$ cat config.mk
export PLATFORM = asap7
export DESIGN_NAME = pipe_split_adder
export DESIGN_NICKNAME = d
export VERILOG_FILES = /design/src/rtl/sqrt_pipe_pkg.sv /design/src/rtl/split_add_seg.sv /design/src/rtl/pipe_split_adder.sv
export SDC_FILE = /design/constraint.sdc
export NUM_CORES = 1
export LEC_CHECK = 0
export ABC_CLOCK_PERIOD_IN_PS = 460
export BUFFER_PORTS_ARGS = -buffer_cell BUFx3_ASAP7_75t_R
export CAP_MARGIN = 10
export CORE_MARGIN = 1
export CORE_UTILIZATION = 50
export CORNER = TC
export DETAILED_ROUTE_END_ITERATION = 6
export HOLD_SLACK_MARGIN = 5.0
export PLACE_DENSITY = 0.84
export SLEW_MARGIN = 15
export SYNTH_ARGS = -nofsm -noshare
export SYNTH_HDL_FRONTEND = slang
export SYNTH_SLANG_ARGS = --single-unit
$ cat constraint.sdc
# times in ps, capacitances in fF
create_clock -name clk -period 460 [get_ports clk]
set_input_delay 138 -clock clk [delete_from_list [all_inputs] [get_ports clk]]
set_output_delay 138 -clock clk [all_outputs]
set_load 2 [all_outputs]
$ cat src/rtl/sqrt_pipe_pkg.sv
// Shared definitions for the square-root datapath pipeline blocks:
// segment-width helper and the bit positions of the sideband tag.
package sqrt_pipe_pkg;

  // Tag bit positions carried alongside the operands.
  localparam int TAG_READY = 0;
  localparam int TAG_WR    = 1;
  localparam int TAG_N     = 2;

  // Width of one operand segment when WIDTH is cut into STAGES pieces.
  function automatic int seg_w(input int width, input int stages);
    return width / stages;
  endfunction

endpackage

$ cat src/rtl/split_add_seg.sv
// One stage of the split-carry adder: adds operand segment LOW_W+:SEG_W
// with the incoming carry, appends it to the accumulated low sum and
// forwards the untouched high operand bits to the next stage.
// Vectors on the ports are full operand width; bits this stage neither
// consumes nor produces are ignored on input and zero on output.
module split_add_seg #(
  parameter int SEG_W  = 8,
  parameter int LOW_W  = 0,
  parameter int HIGH_W = 8,
  parameter int TAG_W  = 3,
  localparam int W     = LOW_W + SEG_W + HIGH_W
) (
  input  logic             clk,
  input  logic             rst,
  input  logic             en_i,
  input  logic             flush_i,
  input  logic             valid_i,
  input  logic             carry_i,
  input  logic [W-1:0]     a_i,
  input  logic [W-1:0]     b_i,
  input  logic [W-1:0]     sum_i,
  input  logic [TAG_W-1:0] tag_i,
  output logic             valid_o,
  output logic             carry_o,
  output logic [W-1:0]     a_o,
  output logic [W-1:0]     b_o,
  output logic [W-1:0]     sum_o,
  output logic [TAG_W-1:0] tag_o
);

  localparam int OUT_W = LOW_W + SEG_W;

  logic [SEG_W:0]     seg_sum_s;
  logic [OUT_W-1:0]   low_next_s;
  logic               load_s;
  logic               valid_r;
  logic               carry_r;
  logic [OUT_W-1:0]   sum_r;
  logic [TAG_W-1:0]   tag_r;

  // Data registers move only on an advance; a flush leaves them alone.
  assign load_s = en_i & ~flush_i;

  // Segment adder: one SEG_W-bit add with carry-in and carry-out.
  always_comb begin
    seg_sum_s = {1'b0, a_i[LOW_W +: SEG_W]} + {1'b0, b_i[LOW_W +: SEG_W]}
              + {{SEG_W{1'b0}}, carry_i};
  end

  if (LOW_W > 0) begin : g_low
    logic unused_s;
    assign low_next_s = {seg_sum_s[SEG_W-1:0], sum_i[LOW_W-1:0]};
    assign unused_s   = ^{a_i[LOW_W-1:0], b_i[LOW_W-1:0], sum_i[W-1:LOW_W]};
  end else begin : g_nolow
    logic unused_s;
    assign low_next_s = seg_sum_s[SEG_W-1:0];
    assign unused_s   = ^sum_i;
  end

  // Valid bit: flush clears it unconditionally, otherwise follows on advance.
  always_ff @(posedge clk or posedge rst) begin
    if (rst) begin
      valid_r <= 1'b0;
    end else if (flush_i) begin
      valid_r <= 1'b0;
    end else if (en_i) begin
      valid_r <= valid_i;
    end else begin
      valid_r <= valid_r;
    end
  end

  // Low sum, carry and tag capture on advance.
  always_ff @(posedge clk or posedge rst) begin
    if (rst) begin
      sum_r   <= {OUT_W{1'b0}};
      carry_r <= 1'b0;
      tag_r   <= {TAG_W{1'b0}};
    end else if (load_s) begin
      sum_r   <= low_next_s;
      carry_r <= seg_sum_s[SEG_W];
      tag_r   <= tag_i;
    end else begin
      sum_r   <= sum_r;
      carry_r <= carry_r;
      tag_r   <= tag_r;
    end
  end

  if (HIGH_W > 0) begin : g_high
    logic [HIGH_W-1:0] a_hi_r;
    logic [HIGH_W-1:0] b_hi_r;

    // Operand bits still waiting for later stages.
    always_ff @(posedge clk or posedge rst) begin
      if (rst) begin
        a_hi_r <= {HIGH_W{1'b0}};
        b_hi_r <= {HIGH_W{1'b0}};
      end else if (load_s) begin
        a_hi_r <= a_i[W-1 -: HIGH_W];
        b_hi_r <= b_i[W-1 -: HIGH_W];
      end else begin
        a_hi_r <= a_hi_r;
        b_hi_r <= b_hi_r;
      end
    end

    assign a_o   = {a_hi_r, {OUT_W{1'b0}}};
    assign b_o   = {b_hi_r, {OUT_W{1'b0}}};
    assign sum_o = {{HIGH_W{1'b0}}, sum_r};
  end else begin : g_nohigh
    assign a_o   = {W{1'b0}};
    assign b_o   = {W{1'b0}};
    assign sum_o = sum_r;
  end

  assign valid_o = valid_r;
  assign carry_o = carry_r;
  assign tag_o   = tag_r;

endmodule

$ cat src/rtl/pipe_split_adder.sv
// Pipelined split-carry adder/subtractor. The operands are cut into
// STAGES segments; each stage resolves one segment and hands its carry
// to the next. A single global advance stalls the whole pipe when the
// output is held by the consumer.
module pipe_split_adder
  import sqrt_pipe_pkg::*;
#(
  parameter int WIDTH  = 16,
  parameter int STAGES = 2,
  parameter int TAG_W  = 3
) (
  input  logic             clk,
  input  logic             rst,
  input  logic             flush_i,
  input  logic             in_valid_i,
  output logic             in_ready_o,
  input  logic [WIDTH-1:0] a_i,
  input  logic [WIDTH-1:0] b_i,
  input  logic             sub_i,
  input  logic [TAG_W-1:0] tag_i,
  output logic             out_valid_o,
  input  logic             out_ready_i,
  output logic [WIDTH-1:0] sum_o,
  output logic             co_o,
  output logic [TAG_W-1:0] tag_o
);

  localparam int SEG_W = seg_w(WIDTH, STAGES);

  if (STAGES < 1 || (WIDTH % STAGES) != 0) begin : g_bad_cfg
    $error("pipe_split_adder: WIDTH must be a multiple of STAGES and STAGES >= 1");
  end

  logic             adv_s;
  logic [WIDTH-1:0] a_pipe_s     [0:STAGES];
  logic [WIDTH-1:0] b_pipe_s     [0:STAGES];
  logic [WIDTH-1:0] sum_pipe_s   [0:STAGES];
  logic             carry_pipe_s [0:STAGES];
  logic             valid_pipe_s [0:STAGES];
  logic [TAG_W-1:0] tag_pipe_s   [0:STAGES];
  logic             unused_tail_s;

  // The pipe moves whenever the output slot is empty or being consumed;
  // out_ready_i reaches in_ready_o combinationally on purpose.
  assign adv_s      = out_ready_i | ~out_valid_o;
  assign in_ready_o = adv_s;

  // Subtraction is A + ~B + 1, so invert B and inject the carry at entry.
  assign a_pipe_s[0]     = a_i;
  assign b_pipe_s[0]     = sub_i ? ~b_i : b_i;
  assign carry_pipe_s[0] = sub_i;
  assign sum_pipe_s[0]   = {WIDTH{1'b0}};
  assign valid_pipe_s[0] = in_valid_i;
  assign tag_pipe_s[0]   = tag_i;

  for (genvar k = 0; k < STAGES; k++) begin : g_stage
    split_add_seg #(
      .SEG_W  (SEG_W),
      .LOW_W  (k * SEG_W),
      .HIGH_W (WIDTH - (k + 1) * SEG_W),
      .TAG_W  (TAG_W)
    ) u_seg (
      .clk     (clk),
      .rst     (rst),
      .en_i    (adv_s),
      .flush_i (flush_i),
      .valid_i (valid_pipe_s[k]),
      .carry_i (carry_pipe_s[k]),
      .a_i     (a_pipe_s[k]),
      .b_i     (b_pipe_s[k]),
      .sum_i   (sum_pipe_s[k]),
      .tag_i   (tag_pipe_s[k]),
      .valid_o (valid_pipe_s[k+1]),
      .carry_o (carry_pipe_s[k+1]),
      .a_o     (a_pipe_s[k+1]),
      .b_o     (b_pipe_s[k+1]),
      .sum_o   (sum_pipe_s[k+1]),
      .tag_o   (tag_pipe_s[k+1])
    );
  end

  // The last stage has no operand bits left to forward.
  assign unused_tail_s = ^{a_pipe_s[STAGES], b_pipe_s[STAGES]};

  assign out_valid_o = valid_pipe_s[STAGES];
  assign sum_o       = sum_pipe_s[STAGES];
  assign co_o        = carry_pipe_s[STAGES];
  assign tag_o       = tag_pipe_s[STAGES];

endmodule

==> impl_metrics.yaml, run 1 <==
status:
  status: "complete, no violations"
layout:
  area_growth_pct: 19.5
  fin_util_pct: 62.0
  fin_cells: 502
  n_antenna_cell: 0
  fin_nets: 475
  layout_commonest_cell: "BUFx3"
  drive_gt1_share_pct: 44.9
  final_cell_mix: "BUFx3, DFFASRHQNx1, TIEHIx1"
routing:
  vias_per_cell: 6.13
  vias: 3079
  drc: 0
  first_pass_iters: 3
  drtIter0Drc: 105
  wl_per_cell_um: 1.56
  ant_nets: 0
  wirelength_um: 785
critical_path:
  timing.rr.start: "g_stage[0].u_seg.carry_o"
  start_kind: "input port"
  critPathKind: "in2reg"
  slowest_stage: "OA211x2"
  crit_family: "compound AO/OA/AOI/OAI gates"
  cp.arrival_ps: 421
  critPathCaptureType: "flip-flop"
  path_max_fanout: 24
  cp_slowest_stage_delay_ps: 56
  required_ps: 493
  startpoint: "sub_i"
  critPathBufInv: 2
  cp_cell_sequence: "BUFx3 -> BUFx3 -> OA211x2 -> OA22x2 -> OA211x2 -> OR3x1 -> OR3x1 -> AOI22x1"
sta:
  final.setup.tns_ps: 0
  fin_crit_sh_pct: 84.4
  finClkSkew_ps: 6.03
  worstMarginPinSlew_ps: 217
  relSlewSlack_pct: 32.3
  fmax_mhz: 2580
  grt_setup_unrepaired: "false"
  drv_slew: 0
  period_minus_slack_ps: 388
  hold_viol: 0
  finalSetupViolations: 0
  finalHoldWorstSlack_ps: 55.1
clocking:
  path_clk_slew_ps: 42
  tritoncts: "done"
  cts_hold_buf: 0
  ctsResizeCount: 0
  post-cts-setup-buffer-count: 0
  numCtsBuffers: 5
  h-tree-depth: 2
  clkLatencyLatePin_ps: 56
  cts_sinks: 50
  ctsRootBufferMaster: "BUFx2"
  cts.path.max_buffers: 2
global_route:
  grt_pass1_wl_um: 1350
  grt_util_all_layers_pct: 7.39
  grt_pass1_vias: 3005
  grt_overflow_total: 0
  grt_start_max_net_pins: 51
die:
  std_cell_rows: 35
  start_util_pct: 51.9
  core-area_sq_um: 91.9
  dieArea_sq_um: 138
  die_h_um: 11.8
  pin_count: 63
  die_w_um: 11.8
synth:
  ys_ff_latch: 50
  ys_seq_area_share_pct: 39.8
  syn_inst: 324
  syn_avg_cell_area_sq_um: 0.147
  yosysWarnings: 1
  netlist_area_sq_um: 47.6
  synth_cell_types: 37
placement:
  place_inst: 494
  globalplace.congestion: 0.539
  hpwl_um: 619
  io_buffers: 62
pwr:
  p_leak_nw: 37.9
  power_density_nw_per_um2: 7140
  vdd_drop_max_v: 0.00213
  p_total_w: 0.000407
hold_path:
  hold_class: "reg2reg"
  min-delay-start: "g_stage[0].u_seg.valid_o"
flow_run:
  drv_cap: 0
## path summary, 6_finish.rpt
path / slack [ps] / end / depth (start not counted)
max in group asynchronous: 289 / g_stage[0].u_seg.sum_r[2] / 2
setup / recovery: 72 / g_stage[0].u_seg.carry_o / 8
min in group asynchronous: 124 / g_stage[0].u_seg.tag_o[0] / 2
setup reg to reg: 96 / g_stage[1].u_seg.sum_o[14] / 10
hold / removal: 55 / g_stage[1].u_seg.valid_o / 1
hold reg to reg: 55 / g_stage[1].u_seg.valid_o / 1
## where the power goes
group	internal, W	switching (W)	leakage [nW]
sequential	0.000148	0.0000182	9.30
clock	0.0000296	0.0000385	0.955
combinational	0.0000972	0.0000749	27.7
total	0.000275	0.000132	37.9
## per-layer routing
metal / GRT usage (%) / up-vias / wire (um)
M4: 2.13 / 41 / 67
M6: 0 / 0 / 0
M5: 2.42 / 0 / 34
M3: 15.5 / 144 / 408
M7: 0 / - / 0
M1: - / 1197 / -
M2: 16.0 / 1697 / 275
## cell families after synthesis
logic type               share of synthesized area [%]
AO/OA/AOI/OAI                                     19.6
flip-flops                                        39.8
XOR/XNOR                                          13.6
adder cells (fa/ha/maj)                           4.59
other                                           0.0918
buffers and inverters                             7.35
AND/OR/NAND/NOR                                   15.0
## per-stage QoR
| step | setup WS [ps] | instance area (sq um) |
|---|---|---|
| after CTS | 76.3 | 56.9 |
| after global placement | 21.2 | 56.1 |
| after floorplan | -1.45 | 50.0 |
| after global routing | 70.8 | 56.9 |
| final | 71.9 | 56.9 |
| after detailed placement | 16.6 | 56.1 |
## Yosys cell counts
master | n | share of area (%)
OR3x1 | 10 | 1.8
AO221x1 | 1 | 0.31
NOR3x1 | 1 | 0.34
OR4x1 | 1 | 0.21
OR2x2 | 3 | 0.55
INVx8 | 1 | 0.31
OA211x2 | 8 | 2.0
AND3x1 | 2 | 0.37
NOR2x1 | 9 | 1.7
AND2x2 | 11 | 2.0
TIEHIx1 | 1 | 0.092
OA22x2 | 2 | 0.61
XOR2x1 | 1 | 0.37
AO22x1 | 3 | 0.83
AO21x1 | 4 | 0.73
OA31x2 | 1 | 0.46
BUFx2 | 11 | 1.7
OAI21x1 | 6 | 1.5
NAND2x1 | 42 | 7.7
AOI22x1 | 1 | 0.31
AOI21x1 | 7 | 1.7
AO31x2 | 1 | 0.49
AO32x1 | 1 | 0.24
BUFx3 | 1 | 0.18
BUFx6f | 1 | 0.31
XOR2x2 | 18 | 6.1
OA21x2 | 43 | 9.2
XNOR2x1 | 3 | 1.1
INVx1 | 41 | 3.8
BUFx12f | 2 | 1.1
FAx1 | 3 | 1.3
AO211x2 | 1 | 0.49
MAJx2 | 12 | 3.3
NAND3x1 | 1 | 0.34
XNOR2x2 | 18 | 6.1
AOI211x1 | 2 | 0.73
DFFASRHQNx1 | 50 | 40
## registers in the layout (all words and copies together), names as in the netlist
register                     cells
g_stage.u_seg.sum_o             16
g_stage.u_seg.sum_r              8
g_stage.u_seg.g_high.a_hi_r      8
g_stage.u_seg.carry_o            2
g_stage.u_seg.tag_o              6
g_stage.u_seg.g_high.b_hi_r      8
g_stage.u_seg.valid_o            2
## final cells by class
type	count	area, sq um
multi-input cells	216	25.1
flip-flops and latches	50	19.0
well taps	70	2.04
repair buffers	66	5.83
tie cells	50	2.19
clock buffers	8	0.816
inverters	42	1.95
fillers	507	34.9
Power figures use the tool's default switching activity.
==> inputs of run 2 (changes only) <==
- ABC_CLOCK_PERIOD_IN_PS: 460 -> 321
- clock period: 460 -> 321 ps (I/O delays scaled with it)
==> impl_metrics.yaml, run 2 (synthesis results as in run 1) <==
status:
  status: "finished, violations left"
  violations: "negative setup slack"
die:
  start_util_pct: 51.9
  die_h_um: 11.8
  die_w_um: 11.8
  dieArea_sq_um: 138
  pin_count: 63
  std_cell_rows: 35
  core-area_sq_um: 91.9
routing:
  drc: 0
  wl_per_cell_um: 1.49
  vias: 3130
  wirelength_um: 802
  vias_per_cell: 5.81
  drtIter0Drc: 101
  first_pass_iters: 4
  ant_nets: 0
global_route:
  grt_pass1_vias: 3089
  grt_overflow_total: 0
  grt_pass1_wl_um: 1360
  grt_start_max_net_pins: 51
  grt_util_all_layers_pct: 7.44
pwr:
  p_sw_share_pct: 32.2
  netSwitchingPower_w: 0.000194
  p_seq_share_pct: 39.4
  p_int_w: 0.000410
  clkPwrFrac_pct: 16.4
  p_total_w: 0.000604
  vdd_drop_max_v: 0.00320
  p_leak_nw: 42.4
  pwr-share-comb_pct: 44.3
  power_density_nw_per_um2: 10000
critical_path:
  slowest_stage: "DFFASRHQNx1"
  path_max_fanout: 2
  cp_cell_sequence: "INVx1 -> FAx1 -> INVx1 -> FAx1 -> MAJx2 -> MAJx2 -> MAJx2 -> MAJx2 -> XOR2x2 -> OA21x2"
  start_kind: "flip-flop"
  critPathKind: "reg2reg"
  critPathCaptureType: "flip-flop"
  cp.arrival_ps: 395
  required_ps: 363
  crit_top_cell: "MAJx2"
  cp_slowest_stage_delay_ps: 70
clocking:
  clkLatencyLatePin_ps: 57
  cts_hold_buf: 0
  numCtsBuffers: 5
  cts_sinks: 50
  tritoncts: "done"
  ctsRootBufferMaster: "BUFx2"
  cts.path.max_buffers: 2
  h-tree-depth: 2
  path_clk_slew_ps: 44
sta:
  period_minus_slack_ps: 353
  grt_setup_unrepaired: "true"
  fmax_mhz: 2840
  fin_ws_ps: -31.6
  worstMarginPinSlew_ps: 99.0
  fin_crit_sh_pct: 110
  finalSetupViolations: 3
  finClkSkew_ps: 6.82
  hold_viol: 0
  drv_slew: 0
  relSlewSlack_pct: 69.1
layout:
  area_growth_pct: 26.8
  final_cell_mix: "BUFx3, DFFASRHQNx1, TIEHIx1"
  nFillCells: 489
  layout_commonest_cell: "BUFx3"
  largest_reg_flops: 16
  drive_gt1_share_pct: 49.7
  n_antenna_cell: 0
  finalInstanceArea_sq_um: 60.4
  fin_util_pct: 65.8
  fin_nets: 512
placement:
  placed_cell_area_sq_um: 59.5
  globalplace.congestion: 0.512
  io_buffers: 62
  hpwl_um: 634
hold_path:
  hold_class: "in2reg"
flow_run:
  drv_cap: 0
run 2: changes by cell type in the layout (fill, tap and decap cells not counted):
cell,delta
INVx1,-1
AO22x1,-1
BUFx3,+33
INVx2,+1
BUFx6f,+4
AO22x2,+1
run 2: final cells by class:
| class | count | area [sq um] | share of cell area [%] |
|---|---|---|---|
| Inverter | 42 | 1.97 | 3.26 |
| Tie cell | 50 | 2.19 | 3.62 |
| Multi-Input combinational cell | 216 | 25.2 | 41.6 |
| Clock buffer | 8 | 0.816 | 1.35 |
| Tap cell | 70 | 2.04 | 3.38 |
| Sequential cell | 50 | 19.0 | 31.4 |
| Timing Repair Buffer | 103 | 9.30 | 15.4 |
run 2: power by group through the flow:
stage | logic, W | clock network (W) | registers, W
final | 0.000267 | 0.0000989 | 0.000238
after global routing | 0.000280 | 0.000105 | 0.000240
after CTS | 0.000271 | 0.0000999 | 0.000238
after detailed placement | 0.000267 | 0 | 0.000244
after global placement | 0.000264 | 0 | 0.000243
after floorplan | 0.000194 | 0 | 0.000241
run 2: critical path: cells and delay by family, from the launching register on:
family | cells | cell delay (ps)
buf+inv | 2 | 38
compound gates | 1 | 20
flops | 1 | 70
fa+ha+maj | 6 | 177
xor+xnor | 1 | 33
run 2: layer usage:
metal	track usage, %	wire length, um	up-vias
M1	-	-	1271
M2	15.9	292	1698
M3	15.9	416	128
M4	2.10	62	33
M5	2.30	31	0
M6	0	0	0
M7	0	0	-
run 2: path summary, 6_finish.rpt:
kind	from	slack [ps]	endpoint	cells after the start
worst max register to register	g_stage[0].u_seg.carry_o	-32	g_stage[1].u_seg.sum_o[14]	10
worst max-delay path	g_stage[0].u_seg.carry_o	-32	g_stage[1].u_seg.sum_o[14]	10
worst min-delay path	flush_i	46	g_stage[1].u_seg.valid_o	2
max in group asynchronous	rst	225	g_stage[1].u_seg.sum_o[3]	3
min in group asynchronous	rst	55	g_stage[1].u_seg.sum_o[12]	3
worst min register to register	g_stage[0].u_seg.valid_o	53	g_stage[1].u_seg.valid_o	1
run 2: timing repair:
action	CTS	global route
endpoints found under the setup margin	3	6
gates resized for setup	2	0
pin swaps	2	7
setup buffers	3	0
run 2: stage by stage:
stage	setup WS (ps)	setup TNS [ps]	hold slack [ps]	std cells
2_1_floorplan	-98.7	-253	55.2	373
3_3_place_gp	-55.8	-250	56.7	530
3_5_place_dp	-60.6	-273	57.7	530
4_1_cts	-34.5	-68.2	46.8	540
5_1_grt	-43.2	-97.3	43.9	539
6_report	-31.6	-60.6	46.4	539
==> inputs of run 3 (changes only) <==
==> constraint.sdc (replaced) <==
# times in ps, capacitances in fF
create_clock -name clk -period 321 [get_ports clk]
set_input_delay 64.2 -clock clk [delete_from_list [all_inputs] [get_ports clk]]
set_output_delay 64.2 -clock clk [all_outputs]
set_load 2 [all_outputs]
==> impl_metrics.yaml, run 3 (synthesis results as in run 1) <==
status:
  status: "finished, violations left"
  violations: "negative setup slack"
sta:
  worstMarginPinSlew_ps: 68.7
  hold_viol: 0
  finalSetupViolations: 3
  finalHoldWorstSlack_ps: 12.7
  period_minus_slack_ps: 355
  fmax_mhz: 2820
  relSlewSlack_pct: 78.5
  grt_setup_unrepaired: "true"
  fin_crit_sh_pct: 111
  finClkSkew_ps: 7.42
  fin_ws_ps: -33.9
  drv_slew: 0
critical_path:
  start_kind: "flip-flop"
  required_ps: 366
  timing.rr.start: "g_stage[0].u_seg.carry_o"
  cp.arrival_ps: 400
  critPathCaptureType: "flip-flop"
  path_max_fanout: 2
  rr_endpoint: "g_stage[1].u_seg.sum_o[14]"
  r2r_cells: 10
  reg2reg_slack_ps: -34
  critPathKind: "reg2reg"
routing:
  ant_nets: 0
  wl_m4_um: 83
  drtIter0Drc: 47
  vias: 3229
  wl_m3_um: 425
  wirelength_um: 820
  vias_per_cell: 6.13
  wl_per_cell_um: 1.56
  first_pass_iters: 3
  m2_length_um: 279
  drc: 0
pwr:
  p_sw_share_pct: 33.7
  vdd_drop_max_v: 0.00412
  power_density_nw_per_um2: 10000
  p_int_w: 0.000394
  p_leak_nw: 40.7
  clkPwrFrac_pct: 15.6
  p_seq_share_pct: 40.1
  pwr-share-comb_pct: 44.3
  netSwitchingPower_w: 0.000200
global_route:
  grt_util_all_layers_pct: 7.59
  grt_overflow_total: 0
  grt_start_max_net_pins: 38
  grt_pass1_wl_um: 1390
  grt_pass1_vias: 3145
layout:
  multi_input_area_sq_um: 25.2
  n_antenna_cell: 0
  fin_util_pct: 64.4
  fin_cells: 527
  final_cell_mix: "BUFx3, DFFASRHQNx1, TIEHIx1"
  layout_commonest_cell: "BUFx3"
  finalInstanceArea_sq_um: 59.2
  ff_latch_area_sq_um: 19.0
  nFillCells: 482
  area_growth_pct: 24.2
  drive_gt1_share_pct: 48.1
  fin_nets: 500
  largest_reg_flops: 16
clocking:
  ctsRootBufferMaster: "BUFx2"
  h-tree-depth: 2
  path_clk_slew_ps: 49
  numCtsBuffers: 5
  cts.path.max_buffers: 2
  tritoncts: "done"
  clkLatencyLatePin_ps: 59
  cts_sinks: 50
die:
  start_util_pct: 51.9
  dieArea_sq_um: 138
  die_h_um: 11.8
  core-area_sq_um: 91.9
  pin_count: 63
  std_cell_rows: 35
  die_w_um: 11.8
placement:
  globalplace.congestion: 0.519
  placed_cell_area_sq_um: 58.1
  io_buffers: 62
  place_inst: 516
  hpwl_um: 660
  place_ws_ps: -29.3
hold_path:
  min-delay-start: "flush_i"
  hold_end: "g_stage[1].u_seg.valid_o"
  hold_class: "in2reg"
  min_path_cells: 2
flow_run:
  drv_cap: 0
[run 3: cell count changes in the layout (fill, tap and decap cells not counted)]
cell,delta
BUFx10,-1
INVx1,+1
INVx2,-1
BUFx6f,-2
INVx5,+2
BUFx3,-11
[run 3: metrics by stage]
stage | TNS, ps | power, W
6_report | -70.5 | 0.000594
5_1_grt | -114 | 0.000615
4_1_cts | -67.0 | 0.000597
3_5_place_dp | -116 | 0.000505
3_3_place_gp | -83.1 | 0.000501
2_1_floorplan | -157 | 0.000435
[run 3: final cells by class]
type	instances	share of cell area, %
Multi-Input combinational cell	216	42.5
Timing Repair Buffer	91	13.7
Sequential cell	50	32.0
Tap cell	70	3.45
Clock inverter	2	0.345
Tie cell	50	3.70
Clock buffer	6	0.912
Inverter	42	3.30
[run 3: worst max path at each step]
stage / start / depth (start not counted) / end
detailed placement: g_stage[0].u_seg.carry_o / 10 / g_stage[1].u_seg.sum_o[14]
global route: g_stage[0].u_seg.carry_o / 10 / g_stage[1].u_seg.sum_o[14]
CTS: g_stage[0].u_seg.carry_o / 10 / g_stage[1].u_seg.sum_o[14]
floorplan: sub_i / 11 / g_stage[0].u_seg.carry_o
finish: g_stage[0].u_seg.carry_o / 10 / g_stage[1].u_seg.sum_o[14]
global placement: sub_i / 9 / g_stage[0].u_seg.carry_o
[run 3: what timing repair did]
action,CTS,global route
pin swaps,1,4
gates cloned,0,0
gates resized for setup,1,0
hold buffers,1,0
endpoints found under the setup margin,3,4
setup buffers,3,0
hold endpoints to repair,3,0
[run 3: power by group through the flow]
stage / registers (W) / clock network [W] / logic, W
6_report: 0.000238 / 0.0000925 / 0.000263
5_1_grt: 0.000241 / 0.0000986 / 0.000276
4_1_cts: 0.000238 / 0.0000936 / 0.000265
3_5_place_dp: 0.000244 / 0 / 0.000261
3_3_place_gp: 0.000244 / 0 / 0.000258
2_1_floorplan: 0.000241 / 0 / 0.000194
[run 3: worst max-delay path, stage by stage, from the launching register on]
cell	delay [ps]
DFFASRHQNx1	71
INVx1	18
FAx1	24
INVx1	20
FAx1	29
MAJx2	36
MAJx2	30
MAJx2	30
MAJx2	30
XOR2x2	33
OA21x2	20
[run 3: layer usage]
metal	GRT usage, %	vias up	share of wire [%]
M1	-	1249	-
M3	16.0	190	52
M4	1.93	38	10
M2	16.7	1752	34
M7	0	-	0
M6	0	0	0
M5	2.27	0	3.8
